<file path="src/rtl/pmem_burst_pkg.sv">
// Shared types and constants for the cache-line to 4-beat DRAM burst responder.
package pmem_burst_pkg;

  localparam int BEAT_W   = 64;
  localparam int BEATS    = 4;
  localparam int LINE_W   = BEAT_W * BEATS;
  localparam int OFFSET_W = 5;

  typedef logic [$clog2(BEATS)-1:0] beat_idx_t;

  localparam beat_idx_t LAST_BEAT = beat_idx_t'(BEATS - 1);

  typedef enum logic [2:0] {
    IDLE,
    READ,
    WRITE,
    RESP,
    DONE
  } state_t;

endpackage

</file>
<file path="src/rtl/pmem_burst_responder.sv">
// Serves 256-bit cache line reads/writes as 4-beat, 64-bit bursts on the memory side.
// Handshake: cache holds pmem_read/pmem_write until the one-cycle pmem_resp; each memory beat completes on burst_resp=1.
module pmem_burst_responder
  import pmem_burst_pkg::*;
(
  input  logic              clk,
  input  logic              rst,
  input  logic [31:0]       pmem_address,
  input  logic              pmem_read,
  input  logic              pmem_write,
  input  logic [LINE_W-1:0] pmem_wdata,
  output logic [LINE_W-1:0] pmem_rdata,
  output logic              pmem_resp,
  output logic [31:0]       burst_addr,
  output logic              burst_read,
  output logic              burst_write,
  output logic [BEAT_W-1:0] burst_wdata,
  input  logic [BEAT_W-1:0] burst_rdata,
  input  logic              burst_resp
);

  state_t                         state_q, state_d;
  beat_idx_t                      cnt_q, cnt_d;
  logic [BEATS-1:0][BEAT_W-1:0]   rline_q;
  logic [BEATS-1:0][BEAT_W-1:0]   wline_q;
  logic [31:0]                    addr_q;
  logic                           accept_rd, accept_wr;
  logic                           unused_offset;

  // Offset bits select a byte within the line and never reach the memory side.
  assign unused_offset = &{1'b0, pmem_address[OFFSET_W-1:0]};

  assign accept_rd = (state_q == IDLE) && pmem_read;
  assign accept_wr = (state_q == IDLE) && !pmem_read && pmem_write;

  always_ff @(posedge clk or posedge rst) begin
    if (rst) begin
      state_q <= IDLE;
      cnt_q   <= '0;
      rline_q <= '0;
      wline_q <= '0;
      addr_q  <= '0;
    end else begin
      state_q <= state_d;
      cnt_q   <= cnt_d;
      if (accept_rd || accept_wr) begin
        addr_q <= {pmem_address[31:OFFSET_W], {OFFSET_W{1'b0}}};
      end
      if (accept_wr) begin
        wline_q <= pmem_wdata;
      end
      if ((state_q == READ) && burst_resp) begin
        rline_q[cnt_q] <= burst_rdata;
      end
    end
  end

  always_comb begin
    state_d = state_q;
    cnt_d   = cnt_q;
    case (state_q)
      IDLE: begin
        if (pmem_read) begin
          state_d = READ;
        end else if (pmem_write) begin
          state_d = WRITE;
        end
      end
      READ, WRITE: begin
        if (burst_resp) begin
          if (cnt_q == LAST_BEAT) begin
            state_d = RESP;
            cnt_d   = '0;
          end else begin
            cnt_d = beat_idx_t'(cnt_q + 1'b1);
          end
        end
      end
      RESP:    state_d = DONE;
      // The cache drops its request the cycle after pmem_resp; ignore it here.
      DONE:    state_d = IDLE;
      default: state_d = IDLE;
    endcase
  end

  assign pmem_rdata  = rline_q;
  assign pmem_resp   = (state_q == RESP);
  assign burst_addr  = addr_q;
  assign burst_read  = (state_q == READ);
  assign burst_write = (state_q == WRITE);
  assign burst_wdata = (state_q == WRITE) ? wline_q[cnt_q] : '0;

  always @(posedge clk) begin
    if (!rst) begin
      assert (!((state_q == IDLE) && pmem_read && pmem_write))
        else $warning("pmem_read and pmem_write asserted together; read served");
    end
  end

endmodule
</file>
<file path="config.mk">
export PLATFORM = ihp-sg13g2
export DESIGN_NAME = pmem_burst_responder
export DESIGN_NICKNAME = d
export VERILOG_FILES = /design/src/rtl/pmem_burst_pkg.sv /design/src/rtl/pmem_burst_responder.sv
export SDC_FILE = /design/constraint.sdc
export NUM_CORES = 1
export LEC_CHECK = 0
export BUFFER_PORTS_ARGS = -buffer_cell sg13g2_buf_4
export CORE_ASPECT_RATIO = 0.8
export CORE_MARGIN = 35
export CORE_UTILIZATION = 55
export DETAILED_ROUTE_END_ITERATION = 10
export PLACE_DENSITY_LB_ADDON = 0.15
export RECOVER_POWER = 50
export SLEW_MARGIN = 25
export SYNTH_ARGS = -nofsm -noshare
export SYNTH_HDL_FRONTEND = slang
export SYNTH_SLANG_ARGS = --single-unit
</file>
<file path="constraint.sdc">
create_clock -name clk -period 31.7 [get_ports clk]
set_input_delay 9.51 -clock clk [delete_from_list [all_inputs] [get_ports clk]]
set_output_delay 9.51 -clock clk [all_outputs]
set_load 0.1 [all_outputs]
</file>
<file path="ihp-sg13g2_excerpts/config.mk">
# From ihp-sg13g2/config.mk (excerpt)
# The design's config.mk overrides what is set with ?=.
export DONT_USE_CELLS += \
sg13g2_lgcp_1 \
sg13g2_sighold \
sg13g2_slgcp_1 \
sg13g2_dfrbp_2
export MIN_ROUTING_LAYER    ?= Metal2
export MAX_ROUTING_LAYER    ?= Metal5
</file>
<file path="ihp-sg13g2_excerpts/tech.lef">
# From ihp-sg13g2/lef/sg13g2_tech.lef (excerpt)
LAYER Metal1
  TYPE ROUTING ;
  DIRECTION HORIZONTAL ;
  PITCH 0.42 ;
  WIDTH 0.16 ;
END Metal1
LAYER Metal2
  TYPE ROUTING ;
  DIRECTION VERTICAL ;
  PITCH 0.48 ;
  WIDTH 0.20 ;
END Metal2
LAYER Metal3
  TYPE ROUTING ;
  DIRECTION HORIZONTAL ;
  PITCH 0.42 ;
  WIDTH 0.20 ;
END Metal3
LAYER Metal4
  TYPE ROUTING ;
  DIRECTION VERTICAL ;
  PITCH 0.48 ;
  WIDTH 0.20 ;
END Metal4
LAYER Metal5
  TYPE ROUTING ;
  DIRECTION HORIZONTAL ;
  PITCH 0.42 ;
  WIDTH 0.20 ;
END Metal5
# From ihp-sg13g2/lef/sg13g2_stdcell.lef (excerpt)
SITE CoreSite
  CLASS CORE ;
  SIZE 0.48 BY 3.78 ;
END CoreSite
</file>
<file path="ihp-sg13g2_excerpts/setRC.tcl">
# From ihp-sg13g2/setRC.tcl (excerpt)
# kohm/um and pF/um, for estimates until the routed wires are extracted.
set_layer_rc -layer Metal2 -resistance 2.53519E-03 -capacitance 1.69121E-04
set_layer_rc -layer Metal3 -resistance 1.54329E-03 -capacitance 1.82832E-04
set_layer_rc -layer Metal4 -resistance 6.31424E-04 -capacitance 1.66454E-04
set_layer_rc -layer Metal5 -resistance 6.84051E-04 -capacitance 8.57431E-05
set_wire_rc -signal -resistance 2.07259E-03 -capacitance 1.73072E-04
set_wire_rc -clock -resistance 2.48603E-03 -capacitance 1.44812E-04
</file>
<file path="ihp-sg13g2_excerpts/cells.lib">
/* Excerpt of the cell library that the flow read, with its values unchanged. It holds, for a
   selection of cell families, the type with the most instances after synthesis. It also covers part
   of the worst setup path after synthesis. Delay tables are given for some arcs of that path, cut
   to the rows and columns near its slews and loads. Other cells, attributes and tables are omitted.
   */
/* ihp-sg13g2/lib/sg13g2_stdcell_typ_1p20V_25C.lib */
library (sg13g2_stdcell_typ_1p20V_25C) {
  delay_model : table_lookup;
  capacitive_load_unit (1,pf);
  leakage_power_unit : "1pW";
  time_unit : "1ns";
  voltage_unit : "1V";
  nom_temperature : 25;
  nom_voltage : 1.2;
  operating_conditions (sg13g2_stdcell_typ_1p20V_25C) {
    process : 1;
    temperature : 25;
    voltage : 1.2;
  }
  lu_table_template (TIMING_DELAY_7x7ds1) {
    variable_1 : input_net_transition;
    variable_2 : total_output_net_capacitance;
  }
  cell (sg13g2_and2_1) {
    area : 9.072;
    cell_leakage_power : 137.61;
    pin (X) {
      direction : "output";
      function : "(A*B)";
      timing () {
        related_pin : "A";
        timing_sense : positive_unate;
        timing_type : combinational;
        cell_rise (TIMING_DELAY_7x7ds1) {
          index_1 ("0.3294, 0.6408");
          index_2 ("0.0648, 0.108, 0.18");
          values ( \
            "0.337999, 0.457728, 0.657588", \
            "0.384691, 0.503639, 0.703789" \
          );
        }
      }
    }
    pin (A) {
      direction : "input";
      capacitance : 0.00254256;
    }
    pin (B) {
      direction : "input";
      capacitance : 0.00253612;
    }
  }
  cell (sg13g2_buf_1) {
    area : 7.2576;
    pin (X) {
      direction : "output";
      function : "A";
      timing () {
        related_pin : "A";
        timing_sense : positive_unate;
        timing_type : combinational;
        cell_rise (TIMING_DELAY_7x7ds1) {
          index_1 ("0.0186, 0.0966, 0.174, 0.3294");
          index_2 ("0.108, 0.18");
          values ( \
            "0.350969, 0.551218", \
            "0.385024, 0.585176", \
            "0.406452, 0.606907", \
            "0.437829, 0.63809" \
          );
        }
      }
    }
    pin (A) {
      direction : "input";
      capacitance : 0.00226339;
    }
  }
  cell (sg13g2_buf_8) {
    area : 23.5872;
    pin (X) {
      direction : "output";
      function : "A";
      timing () {
        related_pin : "A";
        timing_sense : positive_unate;
        timing_type : combinational;
        cell_rise (TIMING_DELAY_7x7ds1) {
          index_1 ("0.0186, 0.0966, 0.174");
          index_2 ("0.001, 0.1872, 0.312");
          values ( \
            "0.0558704, 0.128711, 0.172578", \
            "0.0936785, 0.167695, 0.211413", \
            "0.118276, 0.194256, 0.23788" \
          );
        }
      }
    }
    pin (A) {
      direction : "input";
      capacitance : 0.00856578;
    }
  }
  cell (sg13g2_dfrbpq_1) {
    area : 48.9888;
    cell_leakage_power : 510.516;
    pin (Q) {
      direction : "output";
      function : "IQ";
      timing () {
        related_pin : "CLK";
        timing_sense : non_unate;
        timing_type : rising_edge;
        cell_rise (TIMING_DELAY_7x7ds1) {
          index_1 ("0.0186, 0.0966");
          index_2 ("0.001, 0.0234");
          values ( \
            "0.156312, 0.221556", \
            "0.193883, 0.259702" \
          );
        }
      }
    }
    pin (CLK) {
      direction : "input";
      capacitance : 0.00276968;
    }
    pin (D) {
      direction : "input";
      capacitance : 0.00141962;
    }
    pin (RESET_B) {
      direction : "input";
      capacitance : 0.00508666;
    }
    ff (IQ,IQN) {
      clear : "RESET_B'";
      clocked_on : "CLK";
      next_state : "D";
    }
  }
  cell (sg13g2_inv_1) {
    area : 5.4432;
    pin (Y) {
      direction : "output";
      function : "!(A)";
      timing () {
        related_pin : "A";
        timing_sense : negative_unate;
        timing_type : combinational;
        cell_fall (TIMING_DELAY_7x7ds1) {
          index_1 ("0.0186, 0.0966");
          index_2 ("0.001, 0.0234, 0.039");
          values ( \
            "0.0198838, 0.0721482, 0.106608", \
            "0.0396842, 0.11785, 0.155482" \
          );
        }
      }
    }
    pin (A) {
      direction : "input";
      capacitance : 0.00286745;
    }
  }
  cell (sg13g2_mux2_1) {
    area : 18.144;
    cell_leakage_power : 246.339;
    pin (X) {
      direction : "output";
      function : "(!S*A0)+(S*A1)";
    }
    pin (A0) {
      direction : "input";
      capacitance : 0.00278055;
    }
    pin (A1) {
      direction : "input";
      capacitance : 0.00288461;
    }
    pin (S) {
      direction : "input";
      capacitance : 0.00505031;
    }
  }
  cell (sg13g2_nor3_1) {
    area : 9.072;
    pin (Y) {
      direction : "output";
      function : "!(A+B+C)";
      timing () {
        related_pin : "A";
        timing_sense : negative_unate;
        timing_type : combinational;
        cell_rise (TIMING_DELAY_7x7ds1) {
          index_1 ("0.0186, 0.0966");
          index_2 ("0.001, 0.0234");
          values ( \
            "0.0767666, 0.275602", \
            "0.10234, 0.302984" \
          );
        }
      }
    }
    pin (A) {
      direction : "input";
      capacitance : 0.00301098;
    }
    pin (B) {
      direction : "input";
      capacitance : 0.00302226;
    }
    pin (C) {
      direction : "input";
      capacitance : 0.00289876;
    }
  }
}
</file>
# The excerpt's cells in the synthesized netlist
synth_cell_usage:
  columns: ["lib_cell", "count", "total_area_um2"]
  rows:
  - ["dfrbpq_1", 544, 26649.9]
  - ["mux2_1", 539, 9779.6]
  - ["and2_1", 65, 589.7]
  - ["buf_8", 29, 684.0]
  - ["buf_1", 8, 58.1]
  - ["nor3_1", 4, 36.3]
  - ["inv_1", 4, 21.8]
  - ["other types (19)", 145, 4142.3]
  - ["all cells", 1338, 41961.6]

# Worst setup path after synthesis, arc by arc
# OpenSTA, ideal clock, no wires.
synth_launch:
  path_kind: "register -> output"
  launch_clock_arrival_ns: 0.0000
synth_arcs:
  columns: ["lib_cell", "pins", "edge_in_out", "in_slew_ns", "output_load_pF", "arc_delay_ns"]
  rows:
  - ["dfrbpq_1", "CLK->Q", "rise->rise", 0.0000, 0.0087, 0.1698]
  - ["buf_8", "A->X", "rise->rise", 0.0467, 0.0352, 0.0830]
  - ["inv_1", "A->Y", "rise->fall", 0.0321, 0.0092, 0.0440]
  - ["nor3_1", "A->Y", "fall->rise", 0.0364, 0.0062, 0.1284]
  - ["buf_1", "A->X", "rise->rise", 0.1178, 0.1229, 0.4323]
  - ["and2_1", "A->X", "rise->rise", 0.5054, 0.1000, 0.4616]
synth_capture:
  t_arrival_ns: 1.3190
  t_required_ns: 22.1900
  setup_slack_ns: 20.8710

==> impl_metrics.prom <==
# TYPE chip_impl_metric gauge
chip_impl_info{name="status",value="finished with violations"} 1
chip_impl_info{name="violations",value="max-fanout violations"} 1
chip_impl_metric{name="numClockSinks",unit=""} 544
chip_impl_metric{name="finalWirelength",unit="microns"} 109000
chip_impl_metric{name="max-vdd-ir-drop",unit="mV"} 0.902
chip_impl_metric{name="post_cts_repair_resize_count",unit=""} 0
chip_impl_metric{name="metal3WireLength",unit="microns"} 38900
chip_impl_metric{name="tritoncts.num_buffers",unit=""} 85
chip_impl_metric{name="fin_hold_viols",unit=""} 0
chip_impl_metric{name="drv_fanout",unit=""} 1
chip_impl_metric{name="fill_cells",unit=""} 2885
chip_impl_metric{name="worstMarginPinSlew",unit="ns"} 0.949
chip_impl_metric{name="synth.distinct_cells",unit=""} 26
chip_impl_metric{name="fp-row-count",unit=""} 64
chip_impl_metric{name="worst_ep_arrival_time",unit="ns"} 2.42
chip_impl_metric{name="cts_hold_buffers",unit=""} 0
chip_impl_metric{name="ant_nets",unit=""} 0
chip_impl_metric{name="post_synthesis_cell_area",unit="sq um"} 42000
chip_impl_metric{name="maxCapViolCount",unit=""} 0
chip_impl_metric{name="finalWorstPathRequiredPeriod",unit="ns"} 11.93
chip_impl_metric{name="clkTransAtPathRegs",unit="ns"} 0.02
chip_impl_metric{name="route.layer.metal2.wl",unit="microns"} 67400
chip_impl_metric{name="design_area",unit="sq um"} 53800
chip_impl_metric{name="synth_warnings",unit=""} 1
chip_impl_metric{name="synth_largest_type_area_fraction",unit="%"} 63.5
chip_impl_metric{name="setup_viol_count_final",unit=""} 0
chip_impl_metric{name="fin_worst_skew",unit="ns"} 0.00486
chip_impl_metric{name="timing.critical_path.slowest_cell_delay",unit="ns"} 0.38
chip_impl_metric{name="postCtsSetupBuffers",unit=""} 0
chip_impl_info{name="worst_path_dominant_cell_family",value="buffers and inverters"} 1
chip_impl_info{name="post-synth-top-area-cell",value="sg13g2_dfrbpq_1"} 1
chip_impl_metric{name="overflow",unit=""} 0
chip_impl_metric{name="number_of_antenna_violations_at_the_first_check_in_global_routing",unit=""} 0
chip_impl_metric{name="post_drt_via_cell_ratio",unit=""} 6.57
chip_impl_metric{name="synth.ff_latch_count",unit=""} 544
chip_impl_metric{name="mapped_cells",unit=""} 1338
chip_impl_metric{name="report.final.slew_viol_count",unit=""} 0
chip_impl_info{name="netlist_top_cells_area",value="sg13g2_dfrbpq_1, sg13g2_mux2_1, sg13g2_mux4_1"} 1
chip_impl_metric{name="layout.core_utilization",unit="%"} 72.1
chip_impl_metric{name="first_global_vias",unit=""} 15800
chip_impl_metric{name="vias",unit=""} 14800
chip_impl_metric{name="firstDrtPassIters",unit=""} 5
chip_impl_info{name="setup.worst_path.end_class",value="output pin"} 1
chip_impl_info{name="clock_tree_from_tritoncts",value="done"} 1
chip_impl_metric{name="global_route_wire_length_before_repair",unit="microns"} 150000
chip_impl_metric{name="drive_above_1_share",unit="%"} 22.7
chip_impl_metric{name="power.density_cell_area",unit="nW/um^2"} 65.1
chip_impl_metric{name="tapCellCount",unit=""} 0
chip_impl_metric{name="timing.fmax",unit="MHz"} 83.8
chip_impl_metric{name="die_h",unit="microns"} 317
chip_impl_metric{name="avgRoutedWirePerCell",unit="microns"} 48.5
chip_impl_metric{name="flow.area_growth_from_synthesis",unit="%"} 28.3
chip_impl_info{name="cell_with_the_largest_stage_delay_on_the_worst_path",value="sg13g2_buf_1"} 1
chip_impl_metric{name="place.detailed.hpwl",unit="microns"} 91500
chip_impl_metric{name="finalWeightedCongestion",unit=""} 0.581
chip_impl_info{name="hold_path_class",value="flop to flop"} 1
chip_impl_metric{name="largest_net_degree_at_the_start_of_global_routing",unit=""} 17
chip_impl_metric{name="antenna-diode-count",unit=""} 0
chip_impl_metric{name="detailroute.wirelength.metal4",unit="microns"} 3090
chip_impl_metric{name="clock_tree.htree_level_count",unit=""} 4
chip_impl_info{name="crit_path_start_kind",value="flop"} 1
chip_impl_metric{name="grtUsageTotal",unit="%"} 11.4
chip_impl_metric{name="final_net_count",unit=""} 2603
chip_impl_metric{name="relSlewSlack",unit="%"} 62.1
chip_impl_metric{name="portBuffers",unit=""} 701
chip_impl_metric{name="p_leak",unit="uW"} 1.84
chip_impl_metric{name="starting_density_of_the_core",unit="%"} 56.2
chip_impl_metric{name="clkLatencyLatePin",unit="ns"} 0.32
chip_impl_metric{name="setup_tns",unit="ns"} 0
chip_impl_metric{name="seq_area_frac_synth",unit="%"} 63.5
chip_impl_metric{name="timing.critical_path.required",unit="ns"} 22.19
chip_impl_info{name="setup.worst_path.class",value="flop to output pin"} 1
chip_impl_metric{name="die-width",unit="microns"} 379
chip_impl_metric{name="postPlaceCellArea",unit="sq um"} 51500
chip_impl_metric{name="cp.buffers_inverters",unit=""} 5
chip_impl_metric{name="io-pin-count",unit=""} 712
chip_impl_info{name="rsz0062_at_grt",value="false"} 1
chip_impl_info{name="clock-root-buffer",value="sg13g2_buf_16"} 1
chip_impl_metric{name="design.die.area",unit="sq um"} 120000
chip_impl_metric{name="worst-path-max-fanout",unit=""} 8
chip_impl_info{name="critical-path-top-cell-by-count",value="sg13g2_buf_1"} 1
chip_impl_metric{name="core",unit="sq um"} 74700
chip_impl_metric{name="synth_area_per_cell",unit="sq um"} 31.4
chip_impl_metric{name="setup_slack_of_the_worst_register_to_register_path",unit="ns"} 28.88
chip_impl_metric{name="max-clock-path-buffers",unit=""} 3
chip_impl_metric{name="route.detailed.drc",unit=""} 0
chip_impl_metric{name="drt_iter0_drc",unit=""} 962
chip_impl_metric{name="final_min_period_over_clock_period",unit="%"} 37.6
chip_impl_metric{name="hold_ws",unit="ns"} 0.306
chip_impl_info{name="cp_cell_sequence",value="buf_1, buf_1, buf_1, buf_1, mux4_1, and2_1, buf_4"} 1
cell usage in the layout (no fill, tap or decap):
cell                    n
sg13g2_dfrbpq_1       544
sg13g2_mux2_1         539
sg13g2_buf_1          492
sg13g2_buf_4          415
sg13g2_buf_16          97
sg13g2_and2_1          65
sg13g2_mux4_1          64
sg13g2_nand4_1          5
sg13g2_tielo            5
sg13g2_inv_1            4
sg13g2_nor3_1           4
sg13g2_nor2b_1          3
sg13g2_nand3_1          2
sg13g2_nand2_1          2
sg13g2_nor4_1           2
sg13g2_nor2_1           2
sg13g2_xnor2_1          2
sg13g2_a21oi_1          2
sg13g2_dlygate4sd2_1    2
sg13g2_nor2_2           1
sg13g2_xor2_1           1
sg13g2_or3_1            1
sg13g2_o21ai_1          1
sg13g2_or2_1            1
area by class of cell:
type                       count  area, sq um  share of cell area (%)
timing repair buffer         909         9620                    17.9
sequential                   544        26600                    49.5
clock buffer                  97         4400                    8.17
inverter                       4         21.8                  0.0404
multi-input combinational    697        13100                    24.3
tie                            5         36.3                  0.0674
metal layers:
| metal | global-route usage (%) | vias to the layer above | part of all wire (%) |
|---|---|---|---|
| Metal1 | - | 7169 | - |
| Metal2 | 32.6 | 7382 | 62 |
| Metal3 | 14.8 | 281 | 36 |
| Metal4 | 0.141 | 0 | 2.8 |
| Metal5 | 0 | - | 0 |
flip-flops by register name (all words and copies together) (netlist names):
| name | cells |
|---|---|
| state_q | 3 |
| cnt_q | 2 |
| pmem_rdata | 256 |
| burst_addr | 27 |
| wline_q | 256 |
final timing paths:
check	startpoint	endpoint	cells after the start
min in group asynchronous	rst	wline_q[241]	2
max in group asynchronous	rst	wline_q[85]	9
setup / recovery	cnt_q[0]	burst_wdata[11]	7
setup reg to reg	state_q[1]	wline_q[135]	12
hold reg to reg	state_q[1]	state_q[2]	2
hold / removal	state_q[1]	state_q[2]	2
power by group:
part / internal (uW) / total [uW] / switching, uW
logic: 407 / 1340 / 927
registers: 1400 / 1510 / 114
clock network: 444 / 654 / 209
synth_stat cells (all sizes together):
library cell and number:
inv 4, or2 1, nor4 2, xnor2 2, mux4 64, nand4 5
nand3 2, mux2 539, a21oi 2, xor2 1, nor2 3, or3 1
tielo 1, and2 65, dfrbpq 544, o21ai 1, nor2b 3, nand2 2
nor3 4, buf 92
per-stage QoR:
stage,power [uW],std cells,setup slack (ns)
2_1_floorplan,2630,1342,12.85
3_3_place_gp,2970,2159,19.74
3_5_place_dp,2990,2159,19.69
4_1_cts,3650,2256,19.67
5_1_grt,3600,2256,19.55
6_report,3500,2256,19.77
cell families after synthesis:
family / Yosys count / share of synthesized area (%)
muxes: 603 / 29.1
buffers and inverters: 96 / 5.23
other: 1 / 0.0173
DFF: 544 / 63.5
and+or+nand+nor: 88 / 1.95
xor gates and xnor gates: 3 / 0.104
AOI/OAI and AO/OA: 3 / 0.0649
worst register-to-register path: cells and delay by family, from the launching register on:
| family | cells | stage delay, ns |
|---|---|---|
| flip-flops | 1 | 0.18 |
| AND/OR/NAND/NOR | 2 | 0.30 |
| multiplexers | 1 | 0.21 |
| buffers and inverters | 9 | 2.03 |
Power figures use the tool's default switching activity.
